`src/rtl/e203_itcm_arb.sv`:
```
`default_nettype none
// ============================================================================
// Module   : e203_itcm_arb
// Purpose  : Two-port (IFU / LSU) arbiter in front of a single-port ITCM RAM.
//            One RAM access in flight at a time, LSU priority with a bounded
//            IFU starvation window, and an idle-driven RAM light-sleep.
// Revision : 1.0 - initial release
// ============================================================================
module e203_itcm_arb #(
    parameter int AW      = 13,
    parameter int DW      = 64,
    parameter int MW      = 8,
    parameter int IDLE_LS = 16,
    parameter int STARVE  = 4
) (
    input  logic          clk,
    input  logic          rst,
    // IFU port (read only)
    input  logic          ifu_cmd_valid,
    output logic          ifu_cmd_ready,
    input  logic [AW-1:0] ifu_cmd_addr,
    output logic          ifu_rsp_valid,
    input  logic          ifu_rsp_ready,
    output logic [DW-1:0] ifu_rsp_rdata,
    // LSU port (read / write)
    input  logic          lsu_cmd_valid,
    output logic          lsu_cmd_ready,
    input  logic          lsu_cmd_read,
    input  logic [AW-1:0] lsu_cmd_addr,
    input  logic [DW-1:0] lsu_cmd_wdata,
    input  logic [MW-1:0] lsu_cmd_wmask,
    output logic          lsu_rsp_valid,
    input  logic          lsu_rsp_ready,
    output logic [DW-1:0] lsu_rsp_rdata,
    // RAM side
    output logic          ram_cs,
    output logic          ram_we,
    output logic [AW-1:0] ram_addr,
    output logic [MW-1:0] ram_wem,
    output logic [DW-1:0] ram_din,
    input  logic [DW-1:0] ram_dout,
    output logic          ram_ls,
    output logic          arb_busy
);

    // Counter widths sized to hold their saturation values.
    localparam int c_IW = (IDLE_LS < 1) ? 1 : $clog2(IDLE_LS + 1);
    localparam int c_SW = (STARVE  < 1) ? 1 : $clog2(STARVE + 1);
    localparam logic [c_IW-1:0] c_IDLE_MAX   = c_IW'(IDLE_LS);
    localparam logic [c_SW-1:0] c_STARVE_MAX = c_SW'(STARVE);

    logic            r_pend;      // a response is owed to one port
    logic            r_pend_lsu;  // owner of the pending response
    logic            r_pend_wr;   // pending response is an LSU write (rdata 0)
    logic            r_first;     // first response cycle: data comes straight from RAM
    logic            r_wake;      // wake-up cycle after light-sleep, grants blocked
    logic [DW-1:0]   r_hold;
    logic [c_SW-1:0] r_starve;
    logic [c_IW-1:0] r_idle;

    logic          w_ls;
    logic          w_rsp_hs;
    logic          w_can;
    logic          w_force_ifu;
    logic          w_gnt_lsu;
    logic          w_gnt_ifu;
    logic          w_gnt;
    logic          w_any_valid;
    logic          w_idle_cyc;
    logic [DW-1:0] w_rdata;

    assign w_ls        = (r_idle == c_IDLE_MAX);
    assign w_any_valid = ifu_cmd_valid | lsu_cmd_valid;
    assign w_rsp_hs    = r_pend & (r_pend_lsu ? lsu_rsp_ready : ifu_rsp_ready);
    // Grant slot exists when awake and the previous response is gone or leaving now.
    assign w_can       = ~rst & ~w_ls & ~r_wake & (~r_pend | w_rsp_hs);
    assign w_force_ifu = ifu_cmd_valid & (r_starve >= c_STARVE_MAX);
    assign w_gnt_lsu   = w_can & lsu_cmd_valid & ~w_force_ifu;
    assign w_gnt_ifu   = w_can & ifu_cmd_valid & (~lsu_cmd_valid | w_force_ifu);
    assign w_gnt       = w_gnt_lsu | w_gnt_ifu;
    assign w_idle_cyc  = ~w_gnt & ~r_pend & ~w_any_valid;

    assign ifu_cmd_ready = w_gnt_ifu;
    assign lsu_cmd_ready = w_gnt_lsu;
    assign ram_ls        = w_ls;
    assign arb_busy      = r_pend;
    assign ifu_rsp_valid = r_pend & ~r_pend_lsu;
    assign lsu_rsp_valid = r_pend & r_pend_lsu;

    // Read data bypasses RAM output on the first response cycle, then replays the hold copy.
    assign w_rdata       = r_pend_wr ? '0 : (r_first ? ram_dout : r_hold);
    assign ifu_rsp_rdata = ifu_rsp_valid ? w_rdata : '0;
    assign lsu_rsp_rdata = lsu_rsp_valid ? w_rdata : '0;

    // RAM strobes and payload are steered from the winning port in the grant cycle.
    always_comb begin
        ram_cs   = w_gnt;
        ram_we   = w_gnt_lsu & ~lsu_cmd_read;
        ram_addr = '0;
        ram_din  = '0;
        ram_wem  = '0;
        if (w_gnt_lsu) begin
            ram_addr = lsu_cmd_addr;
            ram_din  = lsu_cmd_wdata;
            if (!lsu_cmd_read) begin
                ram_wem = lsu_cmd_wmask;
            end
        end else if (w_gnt_ifu) begin
            ram_addr = ifu_cmd_addr;
        end
    end

    // Track the single outstanding access and capture its read data.
    always_ff @(posedge clk or posedge rst) begin
        if (rst) begin
            r_pend     <= 1'b0;
            r_pend_lsu <= 1'b0;
            r_pend_wr  <= 1'b0;
            r_first    <= 1'b0;
            r_hold     <= '0;
        end else begin
            if (w_gnt) begin
                r_pend     <= 1'b1;
                r_pend_lsu <= w_gnt_lsu;
                r_pend_wr  <= w_gnt_lsu & ~lsu_cmd_read;
            end else if (w_rsp_hs) begin
                r_pend <= 1'b0;
            end
            r_first <= w_gnt;
            if (r_pend && r_first) begin
                r_hold <= ram_dout;
            end
        end
    end

    // Count LSU wins while IFU is kept waiting; IFU grant or IFU idle clears it.
    always_ff @(posedge clk or posedge rst) begin
        if (rst) begin
            r_starve <= '0;
        end else if (!ifu_cmd_valid || w_gnt_ifu) begin
            r_starve <= '0;
        end else if (w_gnt_lsu && (r_starve != c_STARVE_MAX)) begin
            r_starve <= r_starve + c_SW'(1);
        end
    end

    // Idle counter drives light-sleep; a request during sleep costs one wake cycle.
    always_ff @(posedge clk or posedge rst) begin
        if (rst) begin
            r_idle <= '0;
            r_wake <= 1'b0;
        end else begin
            if (!w_idle_cyc) begin
                r_idle <= '0;
            end else if (r_idle != c_IDLE_MAX) begin
                r_idle <= r_idle + c_IW'(1);
            end
            r_wake <= w_ls & w_any_valid;
        end
    end

endmodule
`default_nettype wire

```
`config.mk`:
```
export PLATFORM = ihp-sg13g2
export DESIGN_NAME = e203_itcm_arb
export DESIGN_NICKNAME = d
export VERILOG_FILES = /design/src/rtl/e203_itcm_arb.sv
export SDC_FILE = /design/constraint.sdc
export NUM_CORES = 1
export LEC_CHECK = 0
export ABC_AREA = 1
export BUFFER_PORTS_ARGS = -buffer_cell sg13g2_buf_2
export CAP_MARGIN = 20
export CORE_MARGIN = 20
export CORE_UTILIZATION = 45
export CTS_BUF_LIST = sg13g2_buf_8
export DETAILED_ROUTE_END_ITERATION = 16
export PLACE_DENSITY_LB_ADDON = 0.08
export SYNTH_ARGS = -nofsm -noshare
export SYNTH_HDL_FRONTEND = slang
export SYNTH_SLANG_ARGS = --single-unit
```
`constraint.sdc`:
```
create_clock -name clk -period 2.03 [get_ports clk]
set_clock_uncertainty 0.05 [all_clocks]
set_input_delay 0.1015 -clock clk [delete_from_list [all_inputs] [get_ports clk]]
set_output_delay 0.1015 -clock clk [all_outputs]
set_load 0.005 [all_outputs]
```
`ihp-sg13g2_excerpts/config.mk`:
```
# From ihp-sg13g2/config.mk (excerpt)
# The design's config.mk overrides what is set with ?=.
export DONT_USE_CELLS += \
sg13g2_lgcp_1 \
sg13g2_sighold \
sg13g2_slgcp_1 \
sg13g2_dfrbp_2
export IO_PLACER_V ?= Metal2
export IO_PLACER_H ?= Metal3
export MIN_ROUTING_LAYER    ?= Metal2
export MAX_ROUTING_LAYER    ?= Metal5
```
`ihp-sg13g2_excerpts/tech.lef`:
```
# From ihp-sg13g2/lef/sg13g2_tech.lef (excerpt)
LAYER Metal2
  TYPE ROUTING ;
  DIRECTION VERTICAL ;
  PITCH 0.48 ;
  WIDTH 0.20 ;
END Metal2
LAYER Metal3
  TYPE ROUTING ;
  DIRECTION HORIZONTAL ;
  PITCH 0.42 ;
  WIDTH 0.20 ;
END Metal3
LAYER Metal4
  TYPE ROUTING ;
  DIRECTION VERTICAL ;
  PITCH 0.48 ;
  WIDTH 0.20 ;
END Metal4
LAYER Metal5
  TYPE ROUTING ;
  DIRECTION HORIZONTAL ;
  PITCH 0.42 ;
  WIDTH 0.20 ;
END Metal5
# From ihp-sg13g2/lef/sg13g2_stdcell.lef (excerpt)
SITE CoreSite
  CLASS CORE ;
  SIZE 0.48 BY 3.78 ;
END CoreSite
```
`ihp-sg13g2_excerpts/setRC.tcl`:
```
# From ihp-sg13g2/setRC.tcl (excerpt)
# kohm/um and pF/um, for estimates until the routed wires are extracted.
set_layer_rc -layer Metal2 -resistance 2.53519E-03 -capacitance 1.69121E-04
set_layer_rc -layer Metal3 -resistance 1.54329E-03 -capacitance 1.82832E-04
set_layer_rc -layer Metal4 -resistance 6.31424E-04 -capacitance 1.66454E-04
set_layer_rc -layer Metal5 -resistance 6.84051E-04 -capacitance 8.57431E-05
set_wire_rc -signal -resistance 2.07259E-03 -capacitance 1.73072E-04
set_wire_rc -clock -resistance 2.48603E-03 -capacitance 1.44812E-04
```
`ihp-sg13g2_excerpts/cells.lib`:
```
/* An excerpt, not the whole library; the values are those that the flow read. Cells: for some kinds
   of gate, the type with the most total area after synthesis of the first run. Some cells of the
   worst setup path after synthesis of the first run are included. Delay tables are given for some
   arcs of that path. Other cells, attributes and tables are omitted. */
/* ihp-sg13g2/lib/sg13g2_stdcell_typ_1p20V_25C.lib */
library (sg13g2_stdcell_typ_1p20V_25C) {
  delay_model : table_lookup;
  capacitive_load_unit (1,pf);
  leakage_power_unit : "1pW";
  time_unit : "1ns";
  voltage_unit : "1V";
  nom_temperature : 25;
  nom_voltage : 1.2;
  operating_conditions (sg13g2_stdcell_typ_1p20V_25C) {
    process : 1;
    temperature : 25;
    voltage : 1.2;
  }
  lu_table_template (TIMING_DELAY_7x7ds1) {
    variable_1 : input_net_transition;
    variable_2 : total_output_net_capacitance;
  }
  cell (sg13g2_a21oi_1) {
    area : 9.072;
    cell_leakage_power : 114.477;
    pin (Y) {
      direction : "output";
      function : "!((A1*A2)+B1)";
    }
    pin (A1) {
      direction : "input";
      capacitance : 0.00301392;
    }
    pin (A2) {
      direction : "input";
      capacitance : 0.00304949;
    }
    pin (B1) {
      direction : "input";
      capacitance : 0.00287829;
    }
  }
  cell (sg13g2_buf_4) {
    area : 14.5152;
    pin (X) {
      direction : "output";
      function : "A";
      timing () {
        related_pin : "A";
        timing_sense : positive_unate;
        timing_type : combinational;
        cell_fall (TIMING_DELAY_7x7ds1) {
          index_1 ("0.0186, 0.0966, 0.174, 0.3294, 0.6408, 1.263, 2.5074");
          index_2 ("0.001, 0.0936, 0.156, 0.2592, 0.432, 0.72, 1.2");
          values ( \
            "0.0624446, 0.126646, 0.162059, 0.219971, 0.3164, 0.47678, 0.744084", \
            "0.0998451, 0.165055, 0.200625, 0.258456, 0.354944, 0.515315, 0.782426", \
            "0.124525, 0.191821, 0.227359, 0.285247, 0.381483, 0.541902, 0.809068", \
            "0.159644, 0.231784, 0.267445, 0.325087, 0.421314, 0.581694, 0.848629", \
            "0.206049, 0.287523, 0.324136, 0.381138, 0.476863, 0.636349, 0.903047", \
            "0.260422, 0.356317, 0.393672, 0.451581, 0.546171, 0.704788, 0.970741", \
            "0.316414, 0.433542, 0.476436, 0.536923, 0.632485, 0.792146, 1.05667" \
          );
        }
      }
    }
    pin (A) {
      direction : "input";
      capacitance : 0.00370215;
    }
  }
  cell (sg13g2_dfrbpq_1) {
    area : 48.9888;
    cell_leakage_power : 510.516;
    pin (Q) {
      direction : "output";
      function : "IQ";
    }
    pin (CLK) {
      direction : "input";
      capacitance : 0.00276968;
    }
    pin (D) {
      direction : "input";
      capacitance : 0.00141962;
    }
    pin (RESET_B) {
      direction : "input";
      capacitance : 0.00508666;
    }
    ff (IQ,IQN) {
      clear : "RESET_B'";
      clocked_on : "CLK";
      next_state : "D";
    }
  }
  cell (sg13g2_nand3_1) {
    area : 9.072;
    pin (Y) {
      direction : "output";
      function : "!(A*B*C)";
      timing () {
        related_pin : "B";
        timing_sense : negative_unate;
        timing_type : combinational;
        cell_fall (TIMING_DELAY_7x7ds1) {
          index_1 ("0.0186, 0.0966, 0.174, 0.3294, 0.6408, 1.263, 2.5074");
          index_2 ("0.001, 0.0234, 0.039, 0.0648, 0.108, 0.18, 0.3");
          values ( \
            "0.0533148, 0.188643, 0.281644, 0.435409, 0.692412, 1.12095, 1.83511", \
            "0.0793009, 0.223065, 0.316535, 0.470481, 0.727995, 1.15692, 1.87092", \
            "0.0964369, 0.254611, 0.349713, 0.504202, 0.761771, 1.19054, 1.9057", \
            "0.119542, 0.308527, 0.411013, 0.569884, 0.82877, 1.25777, 1.97299", \
            "0.151558, 0.395689, 0.514605, 0.689952, 0.960926, 1.39386, 2.10871", \
            "0.19783, 0.52577, 0.675432, 0.886294, 1.19177, 1.65365, 2.38264", \
            "0.268195, 0.709684, 0.911292, 1.18024, 1.55747, 2.09096, 2.88425" \
          );
        }
      }
    }
    pin (A) {
      direction : "input";
      capacitance : 0.00287977;
    }
    pin (B) {
      direction : "input";
      capacitance : 0.00300949;
    }
    pin (C) {
      direction : "input";
      capacitance : 0.00297917;
    }
  }
  cell (sg13g2_nor2_1) {
    area : 7.2576;
    cell_leakage_power : 82.9235;
    pin (Y) {
      direction : "output";
      function : "!(A+B)";
    }
    pin (A) {
      direction : "input";
      capacitance : 0.00304068;
    }
    pin (B) {
      direction : "input";
      capacitance : 0.00291906;
    }
  }
  cell (sg13g2_o21ai_1) {
    area : 9.072;
    cell_leakage_power : 126.64;
    pin (Y) {
      direction : "output";
      function : "!((A1+A2)*B1)";
    }
    pin (A1) {
      direction : "input";
      capacitance : 0.00337155;
    }
    pin (A2) {
      direction : "input";
      capacitance : 0.0033406;
    }
    pin (B1) {
      direction : "input";
      capacitance : 0.00320963;
    }
  }
}
```
Yosys cells after proc, flatten, opt, wreduce, memory -nomap -nowiden:

Cells that the tools add are included.

* mux-type cells: 16
* bitwise logic cells: 29
* add/sub/neg operators: 2
* reductions and logical operators: 6
* order comparisons: 1
* eq/ne operators: 4

Operators with widths (count)
* $mux 64: 5
* $mux 13: 2
* $mux 8: 2
* $and 1x1->1: 15
* $mux 5: 2
* $not 1->1: 10
* $mux 3: 2
* $add 5x1->5 const B: 1
* $eq 5x5->1 const B: 1
* $ne 5x5->1 const B: 1
* $or 1x1->1: 4
* $reduce_bool 2->1: 2
* $add 3x1->3 const B: 1
* $ge 3x3->1 const B: 1
* $mux 1: 3
* $ne 3x3->1 const B: 1
* $logic_and 1x1->1: 2
* $ne 2x1->1 const B: 1
* $logic_not 1->1: 1
* $logic_or 1x1->1: 1

* flip-flop bits (word level): 77
* output and inout port bits: 221

Depth between registers and ports, before layout:

Gate-level depths: netlist of the first run.

* depth after elaboration: 12
* gate-level depth with buffers: 10
* mapped depth without buffers: 8

Worst setup path before layout of the first run:

Ideal clock, no wire load.

* kind: reg2out
* from: register r_pend (netlist: arb_busy)
* to: output port ram_din[46]
* data required time: 1.879 ns
* data arrival time: 0.900 ns
* stages on the path, launching flop included: 11
* slack: 0.978 ns
* buffers on the path: 5
* cells stage by stage: dfrbpq_1 -> buf_4 -> nand3_1 -> nand3_1 -> nor2b_2 -> buf_8 -> nand2_2 -> buf_8 -> buf_8 -> buf_8 -> nor2b_1

* cells in the longest elaborated chain, start to end: 6
* elaborated cells between the ends (all ways): 7
* classes of those cells: mux (1); bitwise (6)

RTL lines
* start, declared: line 52 `logic r_pend;`
* start signal, assigned: line 116 `r_pend <= 1'b0;`
* start signal, assigned: line 123 `r_pend <= 1'b1;`
* start signal, assigned: line 127 `r_pend <= 1'b0;`
* $and 1x1->1 / $not 1->1 (equally long branches): line 74, 76
* $or 1x1->1 (*): line 76 `assign w_can = ~rst & ~w_ls & ~r_wake & (~r_pend | w_rsp_hs);`
* $and 1x1->1 (*): line 76
* $and 1x1->1 (*) (2 in series): line 78 `assign w_gnt_lsu = w_can & lsu_cmd_valid & ~w_force_ifu;`
* $mux 64 (*): line 102 `if (w_gnt_lsu) begin`
* end, declared: line 40 `output logic [DW-1:0] ram_din,`

Mark *: on every way between the ends. The rest lies on a longest branch, timed or not.

Worst setup path after layout of the first run:

* from: register r_pend_lsu
* to: output port ram_din[58]

* cells in the longest elaborated chain, start to end: 7

RTL lines
* start, declared: line 53 `logic r_pend_lsu;`
* start signal, assigned: line 124 `r_pend_lsu <= w_gnt_lsu;`
* $mux 1: line 74 `assign w_rsp_hs = r_pend & (r_pend_lsu ? lsu_rsp_ready : ifu_rsp_ready);`
* $and 1x1->1: line 74
* $or 1x1->1: line 76
* $and 1x1->1: line 76
* $and 1x1->1 (2 in series): line 78
* $mux 64: line 102

No other way between the ends.

The excerpt's cells in the synthesized netlist of the first run:

Instances and area
* dfrbpq_1: count 77, total area 3772.1 um^2
* o21ai_1: count 143, total area 1297.3 um^2
* nor2_1: count 133, total area 965.3 um^2
* a21oi_1: count 65, total area 589.7 um^2
* nand3_1: count 21, total area 190.5 um^2
* buf_4: count 2, total area 29.0 um^2
* types not in the excerpt (15): count 324, total area 2489.4 um^2
* total: count 765, total area 9333.3 um^2

Worst setup path after synthesis of the first run, arc by arc:

Ideal clock, no wire load.

* kind: reg2out
* clock arrival at the launching flip-flop: 0.0000 ns

Arc by arc
* dfrbpq_1: timing arc CLK -> Q, edges rise -> fall, input slew 0.0000 ns, fanout 2, output load 0.0086 pF, cell delay 0.1638 ns
* buf_4: timing arc A -> X, edges fall -> fall, input slew 0.0361 ns, fanout 6, output load 0.0174 pF, cell delay 0.0822 ns
* nand3_1: timing arc B -> Y, edges fall -> rise, input slew 0.0289 ns, fanout 2, output load 0.0062 pF, cell delay 0.0484 ns
* nand3_1: timing arc B -> Y, edges rise -> fall, input slew 0.0495 ns, fanout 1, output load 0.0055 pF, cell delay 0.0916 ns
* nor2b_2: timing arc A -> Y, edges fall -> rise, input slew 0.0738 ns, fanout 1, output load 0.0087 pF, cell delay 0.0700 ns
* buf_8: timing arc A -> X, edges rise -> rise, input slew 0.0632 ns, fanout 10, output load 0.0316 pF, cell delay 0.0896 ns
* nand2_2: timing arc A -> Y, edges rise -> fall, input slew 0.0311 ns, fanout 1, output load 0.0084 pF, cell delay 0.0480 ns
* buf_8: timing arc A -> X, edges fall -> fall, input slew 0.0472 ns, fanout 8, output load 0.0303 pF, cell delay 0.0870 ns
* buf_8: timing arc A -> X, edges fall -> fall, input slew 0.0278 ns, fanout 10, output load 0.0368 pF, cell delay 0.0800 ns
* buf_8: timing arc A -> X, edges fall -> fall, input slew 0.0295 ns, fanout 10, output load 0.0285 pF, cell delay 0.0779 ns
* nor2b_1: timing arc A -> Y, edges fall -> rise, input slew 0.0266 ns, fanout 1, output load 0.0050 pF, cell delay 0.0616 ns

* data arrival time: 0.9002 ns
* data required time: 1.8785 ns
* slack: 0.9784 ns

==> flow_results.xml, run 1 <==
<?xml version="1.0" encoding="UTF-8"?>
<metrics>
  <group name="hold_path">
    <metric name="min_delay_path_depth" unit="">3</metric>
    <metric name="worstHoldPathType" unit="">primary input to register</metric>
    <metric name="hold_path_end" unit="">r_hold[18]</metric>
    <metric name="hold_path_origin" unit="">ram_dout[18]</metric>
  </group>
  <group name="routing">
    <metric name="drtIter0Drc" unit="">262</metric>
    <metric name="detailedRoute.firstPassIterationCount" unit="">5</metric>
    <metric name="wire_per_inst" unit="microns">24.72</metric>
    <metric name="dr_total_vias" unit="">6195</metric>
    <metric name="route.detailed.vias_per_inst" unit="">5.095</metric>
    <metric name="drc" unit="">0</metric>
    <metric name="route.final.wire_length" unit="microns">30060</metric>
    <metric name="antenna_violating_nets_post_route" unit="">0</metric>
  </group>
  <group name="sta">
    <metric name="timing.max_slew.rel_slack" unit="%">88.45</metric>
    <metric name="fin_setup_tns" unit="ns">0</metric>
    <metric name="min_period" unit="ns">1.683</metric>
    <metric name="report.final.hold_viol_count" unit="">0</metric>
    <metric name="pins_over_their_fanout_limit" unit="">1</metric>
    <metric name="timing.final.setup_violations" unit="">0</metric>
    <metric name="max_slew.worst_pin.slew" unit="ns">0.2896</metric>
    <metric name="final_max_slew_viol_count" unit="">0</metric>
    <metric name="fmax" unit="MHz">594.3</metric>
    <metric name="setup_ws_final" unit="ns">0.3475</metric>
    <metric name="grt_setup_unrepaired" unit="">false</metric>
    <metric name="fin_crit_sh" unit="%">82.88</metric>
  </group>
  <group name="global_routing">
    <metric name="antenna_found_initial" unit="">0</metric>
    <metric name="grt_pass1_wl" unit="microns">44280</metric>
    <metric name="grt_pass1_vias" unit="">6370</metric>
    <metric name="grt_util_metal2" unit="%">27.02</metric>
    <metric name="grt_use_metal3" unit="%">20.39</metric>
    <metric name="grt_util_all_layers" unit="%">11.70</metric>
    <metric name="grt_max_degree" unit="">17</metric>
    <metric name="globalRoutemetal4Util" unit="%">0.1205</metric>
    <metric name="grt_most_used_layer" unit="">Metal2</metric>
    <metric name="global_route.overflow_total" unit="">0</metric>
  </group>
  <group name="logic_synthesis">
    <metric name="yosysWarnings" unit="">1</metric>
    <metric name="post_synth.cell_area_avg" unit="sq um">12.20</metric>
    <metric name="postSynthRegisterBits" unit="">77</metric>
    <metric name="synth.cell_area" unit="sq um">9333</metric>
    <metric name="cell_type_with_the_largest_total_area_after_synthesis" unit="">sg13g2_dfrbpq_1</metric>
    <metric name="synthTopCellsByArea" unit="">sg13g2_dfrbpq_1 (40%), sg13g2_o21ai_1 (14%), sg13g2_nor2_1 (10%)</metric>
    <metric name="yosysSeqAreaShare" unit="%">40.42</metric>
    <metric name="post-synth-top-area-fraction" unit="%">40.42</metric>
    <metric name="synth_nets" unit="">934</metric>
    <metric name="synth_unique_cells" unit="">21</metric>
    <metric name="synth.cells.most_frequent" unit="">sg13g2_o21ai_1 (143), sg13g2_nor2_1 (133), sg13g2_inv_1 (93)</metric>
    <metric name="syn_inst" unit="">765</metric>
    <metric name="post-synth-top-count-cell" unit="">sg13g2_o21ai_1</metric>
    <metric name="postSynth.topFlopCell" unit="">sg13g2_dfrbpq_1</metric>
  </group>
  <group name="flow_run">
    <metric name="cap_viol_max_count" unit="">0</metric>
  </group>
  <group name="worst_setup_path">
    <metric name="reg2reg_to" unit="">r_hold[43]</metric>
    <metric name="r2r_slack" unit="ns">0.69</metric>
    <metric name="worstRegToRegCells" unit="">5</metric>
    <metric name="worst-endpoint-arrival" unit="ns">1.53</metric>
    <metric name="timing.rr.start" unit="">r_first</metric>
    <metric name="criticalPathCategory" unit="">register to primary output</metric>
    <metric name="end_kind" unit="">primary output</metric>
    <metric name="required" unit="ns">1.88</metric>
    <metric name="worst-path-max-fanout" unit="">8</metric>
    <metric name="startpoint_type" unit="">register</metric>
  </group>
  <group name="placement">
    <metric name="place_hpwl" unit="microns">26230</metric>
    <metric name="preCtsSetupSlack" unit="ns">0.5939</metric>
    <metric name="placement.io_buffers" unit="">389</metric>
    <metric name="gpl.final_weighted_congestion" unit="">0.6868</metric>
  </group>
  <group name="clocking">
    <metric name="postCtsHoldBufs" unit="">0</metric>
    <metric name="post_cts_setup_inserts" unit="">0</metric>
    <metric name="clock_transition_time_at_the_flip_flop_clock_pins_of_the_worst_setup_and_hold_paths" unit="ns">0.03</metric>
    <metric name="tritoncts.num_buffers" unit="">17</metric>
    <metric name="ctsHtreeMaxLevel" unit="">4</metric>
    <metric name="tritoncts" unit="">built</metric>
    <metric name="post_cts_resize_count" unit="">0</metric>
    <metric name="cts-root-buf" unit="">sg13g2_buf_8</metric>
    <metric name="clk_latency" unit="ns">0.22</metric>
    <metric name="clk_sink_count" unit="">77</metric>
    <metric name="cts-root-to-sink-buffers" unit="">2</metric>
  </group>
  <group name="power_and_ir_drop">
    <metric name="switching_share" unit="%">28.22</metric>
    <metric name="clockPowerShare" unit="%">16.1</metric>
    <metric name="static-leakage-power" unit="nW">496.5</metric>
    <metric name="comb_power_share" unit="%">32.4</metric>
    <metric name="p_switching" unit="W">0.001745</metric>
    <metric name="pwr-share-seq" unit="%">51.6</metric>
    <metric name="power_density_over_the_cells" unit="nW/um^2">458.0</metric>
    <metric name="ir_worst_vdd" unit="mV">6.258</metric>
    <metric name="internal_power" unit="W">0.004438</metric>
  </group>
  <group name="die">
    <metric name="fp.dieW" unit="microns">184.0</metric>
    <metric name="floorplan.tapcells" unit="">0</metric>
    <metric name="boundaryPins" unit="">390</metric>
    <metric name="placement_rows" unit="">37</metric>
    <metric name="floorplan.core_area" unit="sq um">20070</metric>
    <metric name="dieArea" unit="sq um">33860</metric>
    <metric name="initial_core_util" unit="%">46.50</metric>
    <metric name="floorplan.die.height" unit="microns">184.0</metric>
  </group>
  <group name="run_status">
    <metric name="violations" unit="">fanout limit</metric>
    <metric name="outcome" unit="">finished, violations left</metric>
  </group>
  <group name="finish">
    <metric name="share_of_final_layout_standard_cells_stronger_than_drive_strength_1" unit="%">34.95</metric>
    <metric name="final_net_count" unit="">1384</metric>
    <metric name="multi_input_comb_area" unit="sq um">4483</metric>
    <metric name="flow.area_growth_from_synthesis" unit="%">44.67</metric>
    <metric name="register_area" unit="sq um">3772</metric>
    <metric name="antenna-diode-count" unit="">0</metric>
    <metric name="number_of_filler_instances_in_the_final_layout" unit="">1089</metric>
  </group>
</metrics>
-- critical path, cell delays in order (launching register included) --
cell,delay (ns)
sg13g2_dfrbpq_1,0.21
sg13g2_inv_1,0.07
sg13g2_nand3_1,0.06
sg13g2_nand3_1,0.10
sg13g2_nor2b_2,0.13
sg13g2_nand2_2,0.10
sg13g2_buf_1,0.15
sg13g2_buf_1,0.15
sg13g2_buf_1,0.16
sg13g2_nor2b_1,0.09
sg13g2_buf_2,0.10
-- layout by cell type, fill, tap and decap left out, drive strengths merged --
master and n:
a21oi 66, buf 512, dfrbpq 77, inv 97, nand2 80, nand3 21
nand4 3, nor2 135, nor2b 77, nor3 3, o21ai 143, xnor2 1
xor2 1
-- worst max-delay path by stage --
stage | startpoint | to | slack [ns] | cells after the start
after floorplan | rst | arb_busy | 0.33 | 1
after global placement | r_idle[0] | ram_din[2] | 0.65 | 9
after detailed placement | r_pend_lsu | ram_din[58] | 0.59 | 10
after CTS | r_pend_lsu | ram_din[58] | 0.33 | 10
after global routing | r_pend_lsu | ram_din[58] | 0.14 | 10
final | r_pend_lsu | ram_din[58] | 0.35 | 10
-- per-stage QoR --
| stage | instance area (sq um) | total power (W) | instances | util, % | hold WS [ns] |
|---|---|---|---|---|---|
| global placement | 13090 | 0.005166 | 1196 | 65.19 | 0.2146 |
| CTS | 13500 | 0.006219 | 1216 | 67.27 | 0.002707 |
| floorplan | 9333 | 0.004284 | 765 | - | 0.1738 |
| finish | 13500 | 0.006184 | 1216 | 67.27 | 0.01809 |
| detailed placement | 13090 | 0.005212 | 1196 | 65.19 | 0.2152 |
| global route | 13500 | 0.006581 | 1216 | 67.27 | 0.001929 |
-- cell families after synthesis --
kind of cell           after synthesis  synth area share (%)
AO/OA/AOI/OAI                      209                 20.37
buffers and inverters              158                 11.55
flip-flops                          77                 40.42
XOR/XNOR                             2                0.3110
AND/OR/NAND/NOR                    319                 27.35
-- power groups by stage --
stage	combinational [W]	clock, W	sequential, W
2_1_floorplan	0.00115	0	0.00314
3_3_place_gp	0.00197	0	0.00320
3_5_place_dp	0.00201	0	0.00320
4_1_cts	0.00202	0.00101	0.00319
5_1_grt	0.00227	0.00107	0.00324
6_report	0.00200	0.000995	0.00319
-- routing by layer --
layer	vias to the layer above	routed length (microns)
Metal5	-	0
Metal4	0	487
Metal3	84	14920
Metal2	2739	14660
Metal1	3372	-
-- flip-flops by register name, summed over array words and instances (netlist names) --
signal and cells:
r_hold 64, r_idle 5, r_starve 3, arb_busy 1, r_first 1, r_pend_lsu 1
r_pend_wr 1, r_wake 1
-- cell type report --
| class | count | area share (%) |
|---|---|---|
| Clock inverter | 3 | 0.1209 |
| Timing Repair Buffer | 495 | 31.94 |
| Inverter | 94 | 3.830 |
| Multi-Input combinational cell | 530 | 33.20 |
| Clock buffer | 17 | 2.970 |
| Sequential cell | 77 | 27.94 |
Note: power is estimated with default switching activity, not from simulation.
==> inputs of run 2 (changes only) <==
ABC_AREA = 0   (was 1)
clock period = 1.75 ns   (was 2.03 ns; I/O delays follow)
==> run 2 against run 1 <==
The flow still finishes with violations (fanout limit). Cell area fell by 0.90%. Final cell count fell by 19%. Synthesized cell count fell by 30%. Combinational power rose by 18%. Sequential cell count did not move. Clock-buffer cell count did not move. Wire length fell by 0.33%. Sequential power rose by 11%. Die area fell by 1.3%. Clock power rose by 18%. Power rose by 14%. Worst setup slack got worse by 0.23 ns.
==> flow_results.xml, run 2 <==
<?xml version="1.0" encoding="UTF-8"?>
<metrics>
  <group name="clocking">
    <metric name="ctsHtreeMaxLevel" unit="">4</metric>
    <metric name="tritoncts" unit="">built</metric>
    <metric name="clk_sink_count" unit="">77</metric>
    <metric name="cts-root-to-sink-buffers" unit="">2</metric>
    <metric name="tritoncts.num_buffers" unit="">17</metric>
    <metric name="cts-root-buf" unit="">sg13g2_buf_8</metric>
    <metric name="clock_transition_time_at_the_flip_flop_clock_pins_of_the_worst_setup_and_hold_paths" unit="ns">0.03</metric>
    <metric name="clk_latency" unit="ns">0.22</metric>
  </group>
  <group name="power_and_ir_drop">
    <metric name="power_density_over_the_cells" unit="nW/um^2">528.4</metric>
    <metric name="report.power.total" unit="W">0.007070</metric>
    <metric name="ir_worst_vdd" unit="mV">9.609</metric>
    <metric name="static-leakage-power" unit="nW">526.8</metric>
  </group>
  <group name="logic_synthesis">
    <metric name="synth.cell_area" unit="sq um">9175</metric>
    <metric name="post-synth-top-area-fraction" unit="%">41.11</metric>
    <metric name="yosysWarnings" unit="">1</metric>
    <metric name="postSynthRegisterBits" unit="">77</metric>
    <metric name="post-synth-top-count-cell" unit="">sg13g2_and2_1</metric>
    <metric name="synthTopCellsByArea" unit="">sg13g2_dfrbpq_1 (41%), sg13g2_mux2_1 (26%), sg13g2_and2_1 (14%)</metric>
    <metric name="postSynth.topFlopCell" unit="">sg13g2_dfrbpq_1</metric>
    <metric name="synth_unique_cells" unit="">28</metric>
    <metric name="yosysSeqAreaShare" unit="%">41.11</metric>
    <metric name="synth.cells.most_frequent" unit="">sg13g2_and2_1 (139), sg13g2_mux2_1 (130), sg13g2_dfrbpq_1 (77)</metric>
    <metric name="synth_nets" unit="">705</metric>
    <metric name="cell_type_with_the_largest_total_area_after_synthesis" unit="">sg13g2_dfrbpq_1</metric>
    <metric name="syn_inst" unit="">536</metric>
    <metric name="post_synth.cell_area_avg" unit="sq um">17.12</metric>
  </group>
  <group name="finish">
    <metric name="stdcell_count" unit="">983</metric>
    <metric name="largest_registers_ranked_by_flip_flop_count" unit="">r_hold (64), r_idle (5), r_starve (3)</metric>
    <metric name="number_of_flip_flops_under_the_largest_register_name" unit="">64</metric>
    <metric name="number_of_filler_instances_in_the_final_layout" unit="">965</metric>
    <metric name="share_of_final_layout_standard_cells_stronger_than_drive_strength_1" unit="%">43.03</metric>
    <metric name="largest_register" unit="">r_hold</metric>
    <metric name="final_net_count" unit="">1151</metric>
    <metric name="final_cell_mix" unit="">sg13g2_buf_2 (402), sg13g2_and2_1 (139), sg13g2_mux2_1 (130)</metric>
    <metric name="flow.area_growth_from_synthesis" unit="%">45.84</metric>
    <metric name="layout.cells.most_common" unit="">sg13g2_buf_2</metric>
    <metric name="antenna-diode-count" unit="">0</metric>
  </group>
  <group name="die">
    <metric name="placement_rows" unit="">37</metric>
    <metric name="dieArea" unit="sq um">33410</metric>
    <metric name="initial_core_util" unit="%">46.02</metric>
    <metric name="boundaryPins" unit="">390</metric>
    <metric name="fp.dieW" unit="microns">182.8</metric>
    <metric name="floorplan.die.height" unit="microns">182.8</metric>
    <metric name="floorplan.tapcells" unit="">0</metric>
    <metric name="floorplan.core_area" unit="sq um">19940</metric>
  </group>
  <group name="worst_setup_path">
    <metric name="worst-path-max-fanout" unit="">8</metric>
    <metric name="worst-endpoint-arrival" unit="ns">1.49</metric>
    <metric name="worstRegToRegCells" unit="">5</metric>
    <metric name="criticalPathCategory" unit="">register to primary output</metric>
    <metric name="required" unit="ns">1.61</metric>
    <metric name="startpoint_type" unit="">register</metric>
    <metric name="end_kind" unit="">primary output</metric>
  </group>
  <group name="sta">
    <metric name="fin_hold_ws" unit="ns">0.01338</metric>
    <metric name="timing.final.setup_violations" unit="">0</metric>
    <metric name="report.final.hold_viol_count" unit="">0</metric>
    <metric name="fin_crit_sh" unit="%">93.18</metric>
    <metric name="timing.max_slew.rel_slack" unit="%">89.80</metric>
    <metric name="min_period" unit="ns">1.631</metric>
    <metric name="pins_over_their_fanout_limit" unit="">1</metric>
    <metric name="fmax" unit="MHz">613.2</metric>
    <metric name="grt_setup_unrepaired" unit="">false</metric>
    <metric name="max_slew.worst_pin.slew" unit="ns">0.2558</metric>
    <metric name="final_max_slew_viol_count" unit="">0</metric>
    <metric name="fin_setup_tns" unit="ns">0</metric>
  </group>
  <group name="routing">
    <metric name="route.final.wire_length" unit="microns">29960</metric>
    <metric name="routed_length_on_metal2" unit="microns">14860</metric>
    <metric name="drc" unit="">0</metric>
    <metric name="route.metal3.wl" unit="microns">14620</metric>
    <metric name="wire_per_inst" unit="microns">30.48</metric>
    <metric name="drtIter0Drc" unit="">279</metric>
    <metric name="route.metal4.wl" unit="microns">486</metric>
    <metric name="detailedRoute.firstPassIterationCount" unit="">4</metric>
    <metric name="dr_total_vias" unit="">5184</metric>
    <metric name="antenna_violating_nets_post_route" unit="">0</metric>
    <metric name="route.detailed.vias_per_inst" unit="">5.274</metric>
  </group>
  <group name="flow_run">
    <metric name="cap_viol_max_count" unit="">0</metric>
  </group>
  <group name="placement">
    <metric name="place_hpwl" unit="microns">26200</metric>
    <metric name="gpl.final_weighted_congestion" unit="">0.7195</metric>
    <metric name="dpl.cell_count" unit="">952</metric>
    <metric name="placement.io_buffers" unit="">389</metric>
  </group>
  <group name="hold_path">
    <metric name="worstHoldPathType" unit="">primary input to register</metric>
    <metric name="min_delay_path_depth" unit="">2</metric>
  </group>
  <group name="global_routing">
    <metric name="grt_pass1_vias" unit="">5574</metric>
    <metric name="grt_max_degree" unit="">17</metric>
    <metric name="global_route.overflow_total" unit="">0</metric>
    <metric name="antenna_found_initial" unit="">0</metric>
    <metric name="grt_pass1_wl" unit="microns">43430</metric>
    <metric name="grt_util_all_layers" unit="%">11.75</metric>
  </group>
  <group name="run_status">
    <metric name="outcome" unit="">finished, violations left</metric>
    <metric name="violations" unit="">fanout limit</metric>
  </group>
</metrics>
[run 2: cell count changes after synthesis, sizes merged, moves of 65 or more]
cell,previous run,this run
o21ai,143,1
and2,0,139
mux2,0,130
nor2,135,24
inv,94,7
nand2,80,8
a21oi,66,1
[run 2: logic make-up after synthesis]
group	count (synthesis)	share of synthesized area [%]
AND/OR/NAND/NOR	256	25.08
multiplexers	130	25.71
flip-flops	77	41.11
buffers and inverters	51	5.320
AO/OA/AOI/OAI	18	2.150
XOR/XNOR	4	0.6328
[run 2: layout make-up]
cell class              count  area [sq um]  area share (%)
clock buffers              17         401.0           2.997
clock inverters             3         16.33          0.1220
inverters                   7         38.10          0.2847
multi-input cells         408          4933           36.87
flip-flops and latches     77          3772           28.19
repair buffers            471          4220           31.54
[run 2: where the power goes]
group          switching [W]  internal [W]
Combinational       0.000882       0.00148
Clock               0.000454      0.000711
Sequential          0.000233       0.00331
[run 2: metrics by stage]
stage	utilization (%)	cell area, sq um	worst slack [ns]
finish	67.11	13380	0.1193
global route	67.11	13380	0.01060
CTS	66.57	13270	0.02682
detailed placement	64.15	12790	0.2918
global placement	64.15	12790	0.3716
floorplan	-	9175	0.06677
[run 2: timing repair]
| item | 4_1_cts | 5_1_grt |
|---|---|---|
| gates resized for setup | 0 | 4 |
| hold buffers | 4 | 4 |
| endpoints found under the hold margin | 4 | 4 |
| endpoints found under the setup margin | 0 | 65 |
| setup buffers | 0 | 3 |
[run 2: layer usage]
metal   global-route usage, %  vias to the layer above  share of wire (%)
Metal5                      0                        -                  0
Metal4                      0                        0                1.6
Metal3                  20.13                       74                 49
Metal2                  27.65                     2384                 50
Metal1                      -                     2726                  -
[run 2: path summary, 6_finish.rpt]
check                            start          end  slack [ns]
setup / recovery             r_idle[0]  ram_din[42]        0.12
hold / removal             ram_dout[6]    r_hold[6]        0.01
setup reg to reg             r_idle[0]  r_starve[2]        0.45
hold reg to reg             r_hold[22]   r_hold[22]        0.27
max in group asynchronous          rst   r_hold[50]        0.96
min in group asynchronous          rst    r_idle[3]        0.18
[run 2: worst max-delay path, cell delays in order (launching register included)]
cell and delay [ns]:
sg13g2_dfrbpq_1 0.24, sg13g2_or3_1 0.15, sg13g2_o21ai_1 0.10, sg13g2_nor3_2 0.20, sg13g2_buf_1 0.18, sg13g2_buf_1 0.18
sg13g2_and2_1 0.13, sg13g2_buf_2 0.08
==> inputs of run 3 (changes only) <==
==> constraint.sdc (replaced) <==
create_clock -name clk -period 1.6 [get_ports clk]
set_clock_uncertainty 0.05 [all_clocks]
set_input_delay 0.16 -clock clk [delete_from_list [all_inputs] [get_ports clk]]
set_output_delay 0.16 -clock clk [all_outputs]
set_load 0.005 [all_outputs]
==> run 3 against run 2 <==
Largest cell class unchanged. Highest routed layer unchanged. Power rose by 9.7%. Clock power rose by 9%. Critical endpoint is now ram_wem[1]. Cell area barely moved. Hold slack improved by 0.071 ns. Core utilization barely moved. Combinational power rose by 11%. The run still ends with fanout limit unresolved. Global-route usage barely moved. Sequential cell count did not move.
==> flow_results.xml, run 3 (synthesis results as in run 2) <==
<?xml version="1.0" encoding="UTF-8"?>
<metrics>
  <group name="finish">
    <metric name="antenna-diode-count" unit="">0</metric>
    <metric name="number_of_filler_instances_in_the_final_layout" unit="">978</metric>
    <metric name="final_net_count" unit="">1153</metric>
    <metric name="register_area" unit="sq um">3779</metric>
    <metric name="layout.cells.most_common" unit="">sg13g2_buf_2</metric>
    <metric name="flow.area_growth_from_synthesis" unit="%">45.90</metric>
    <metric name="number_of_flip_flops_under_the_largest_register_name" unit="">64</metric>
    <metric name="final_cell_mix" unit="">sg13g2_buf_2 (407), sg13g2_and2_1 (139), sg13g2_mux2_1 (130)</metric>
    <metric name="largest_register" unit="">r_hold</metric>
    <metric name="largest_registers_ranked_by_flip_flop_count" unit="">r_hold (64), r_idle (5), r_starve (3)</metric>
    <metric name="fin_util" unit="%">67.14</metric>
    <metric name="multi_input_comb_area" unit="sq um">4930</metric>
    <metric name="share_of_final_layout_standard_cells_stronger_than_drive_strength_1" unit="%">44.57</metric>
    <metric name="final_design_area_no_fill" unit="sq um">13390</metric>
  </group>
  <group name="power_and_ir_drop">
    <metric name="ir_worst_vdd" unit="mV">7.596</metric>
    <metric name="static-leakage-power" unit="nW">517.1</metric>
    <metric name="power_density_over_the_cells" unit="nW/um^2">579.2</metric>
  </group>
  <group name="global_routing">
    <metric name="grt_pass1_vias" unit="">5583</metric>
    <metric name="grt_use_metal3" unit="%">20.34</metric>
    <metric name="grt_util_all_layers" unit="%">11.71</metric>
    <metric name="global_route.overflow_total" unit="">0</metric>
    <metric name="antenna_found_initial" unit="">0</metric>
    <metric name="grt_util_metal2" unit="%">26.95</metric>
    <metric name="grt_most_used_layer" unit="">Metal2</metric>
    <metric name="grt_max_degree" unit="">17</metric>
    <metric name="grt_pass1_wl" unit="microns">43080</metric>
    <metric name="globalRoutemetal4Util" unit="%">0.2563</metric>
  </group>
  <group name="worst_setup_path">
    <metric name="required" unit="ns">1.39</metric>
    <metric name="end_kind" unit="">primary output</metric>
    <metric name="startpoint_type" unit="">register</metric>
    <metric name="criticalPathCategory" unit="">register to primary output</metric>
    <metric name="worst-endpoint-arrival" unit="ns">1.31</metric>
    <metric name="worst-path-max-fanout" unit="">5</metric>
  </group>
  <group name="routing">
    <metric name="drtIter0Drc" unit="">282</metric>
    <metric name="wire_per_inst" unit="microns">30.68</metric>
    <metric name="route.final.wire_length" unit="microns">30220</metric>
    <metric name="dr_total_vias" unit="">5255</metric>
    <metric name="antenna_violating_nets_post_route" unit="">0</metric>
    <metric name="drc" unit="">0</metric>
    <metric name="route.detailed.vias_per_inst" unit="">5.335</metric>
    <metric name="detailedRoute.firstPassIterationCount" unit="">4</metric>
  </group>
  <group name="die">
    <metric name="dieArea" unit="sq um">33410</metric>
    <metric name="boundaryPins" unit="">390</metric>
    <metric name="fp.dieW" unit="microns">182.8</metric>
    <metric name="initial_core_util" unit="%">46.02</metric>
    <metric name="floorplan.core_area" unit="sq um">19940</metric>
    <metric name="placement_rows" unit="">37</metric>
    <metric name="floorplan.tapcells" unit="">0</metric>
    <metric name="floorplan.die.height" unit="microns">182.8</metric>
  </group>
  <group name="placement">
    <metric name="place_hpwl" unit="microns">26360</metric>
    <metric name="place_area" unit="sq um">12860</metric>
    <metric name="placement.io_buffers" unit="">389</metric>
    <metric name="preCtsSetupSlack" unit="ns">0.1619</metric>
    <metric name="gpl.final_weighted_congestion" unit="">0.7476</metric>
  </group>
  <group name="sta">
    <metric name="max_slew.worst_pin.slew" unit="ns">0.2325</metric>
    <metric name="setup_ws_final" unit="ns">0.08387</metric>
    <metric name="timing.max_slew.rel_slack" unit="%">90.73</metric>
    <metric name="final_max_slew_viol_count" unit="">0</metric>
    <metric name="fmax" unit="MHz">659.6</metric>
    <metric name="timing.final.setup_violations" unit="">0</metric>
    <metric name="min_period" unit="ns">1.516</metric>
    <metric name="fin_crit_sh" unit="%">94.76</metric>
    <metric name="pins_over_their_fanout_limit" unit="">1</metric>
    <metric name="report.final.hold_viol_count" unit="">0</metric>
  </group>
  <group name="hold_path">
    <metric name="worstHoldPathType" unit="">primary input to register</metric>
  </group>
  <group name="clocking">
    <metric name="clk_latency" unit="ns">0.22</metric>
    <metric name="postCtsHoldBufs" unit="">0</metric>
    <metric name="clk_sink_count" unit="">77</metric>
    <metric name="tritoncts.num_buffers" unit="">17</metric>
    <metric name="ctsHtreeMaxLevel" unit="">4</metric>
    <metric name="clock_transition_time_at_the_flip_flop_clock_pins_of_the_worst_setup_and_hold_paths" unit="ns">0.03</metric>
    <metric name="tritoncts" unit="">built</metric>
    <metric name="cts-root-buf" unit="">sg13g2_buf_8</metric>
    <metric name="cts-root-to-sink-buffers" unit="">2</metric>
  </group>
  <group name="flow_run">
    <metric name="cap_viol_max_count" unit="">0</metric>
  </group>
  <group name="run_status">
    <metric name="outcome" unit="">finished, violations left</metric>
    <metric name="violations" unit="">fanout limit</metric>
  </group>
</metrics>
## run 3: cell types whose count changed in the layout (fill, tap and decap cells not counted), moves of 2 or more
cell / previous run / this run
sg13g2_buf_4: 0 / 2
sg13g2_dfrbpq_1: 77 / 73
sg13g2_dlygate4sd3_1: 8 / 0
sg13g2_inv_1: 10 / 8
sg13g2_buf_2: 402 / 407
sg13g2_dfrbpq_2: 0 / 4
sg13g2_buf_8: 17 / 19
sg13g2_inv_2: 0 / 2
## run 3: cell type report
type                            instances  share of cell area, %
Clock buffer                           17                  2.995
Clock inverter                          3                 0.1220
Inverter                                7                 0.3117
Multi-Input combinational cell        408                  36.83
Sequential cell                        77                  28.23
Timing Repair Buffer                  473                  31.51
## run 3: path summary, 6_finish.rpt
path                               from         end  slack [ns]  depth (start not counted)
setup / recovery              r_idle[1]  ram_wem[1]        0.08                          8
hold / removal             ram_dout[23]  r_hold[23]        0.08                          2
setup reg to reg                r_first  r_hold[49]        0.36                          4
hold reg to reg               r_idle[0]   r_idle[0]        0.24                          1
max in group asynchronous           rst  r_hold[42]        0.86                          4
min in group asynchronous           rst  r_hold[34]        0.18                          2
## run 3: routing by layer
metal	vias to the layer above	wire [microns]	part of all wire, %
Metal2	2416	14480	48
Metal5	-	0	0
Metal4	0	765	2.5
Metal3	108	14970	50
Metal1	2731	-	-
## run 3: repair_timing
item | CTS | global route
pin swaps | 2 | 3
setup buffers | 4 | 2
resized for setup | 5 | 16
endpoints found under the setup margin | 77 | 116
## run 3: report_power, final
part | total [W] | switching (W) | internal, W
combinational | 0.00261 | 0.000973 | 0.00163
clock | 0.00127 | 0.000490 | 0.000777
sequential | 0.00388 | 0.000259 | 0.00362
total | 0.00775 | 0.00172 | 0.00603
## run 3: through the flow
step / instances / total power [W] / hold slack (ns) / setup TNS [ns]
2_1_floorplan: 536 / 0.005477 / 0.2413 / 0
5_1_grt: 985 / 0.008118 / 0.06087 / -0.003752
3_3_place_gp: 959 / 0.006408 / 0.2582 / 0
6_report: 985 / 0.007753 / 0.08455 / 0
4_1_cts: 983 / 0.007783 / 0.07044 / 0
3_5_place_dp: 959 / 0.006486 / 0.2593 / 0
## run 3: worst max-delay path, cell delays in order (launching register included)
cell and delay, ns:
sg13g2_dfrbpq_2 0.20, sg13g2_or3_1 0.17, sg13g2_o21ai_1 0.18, sg13g2_buf_2 0.14, sg13g2_nor4_1 0.04, sg13g2_buf_2 0.09
sg13g2_buf_1 0.10, sg13g2_and2_1 0.09, sg13g2_buf_2 0.08
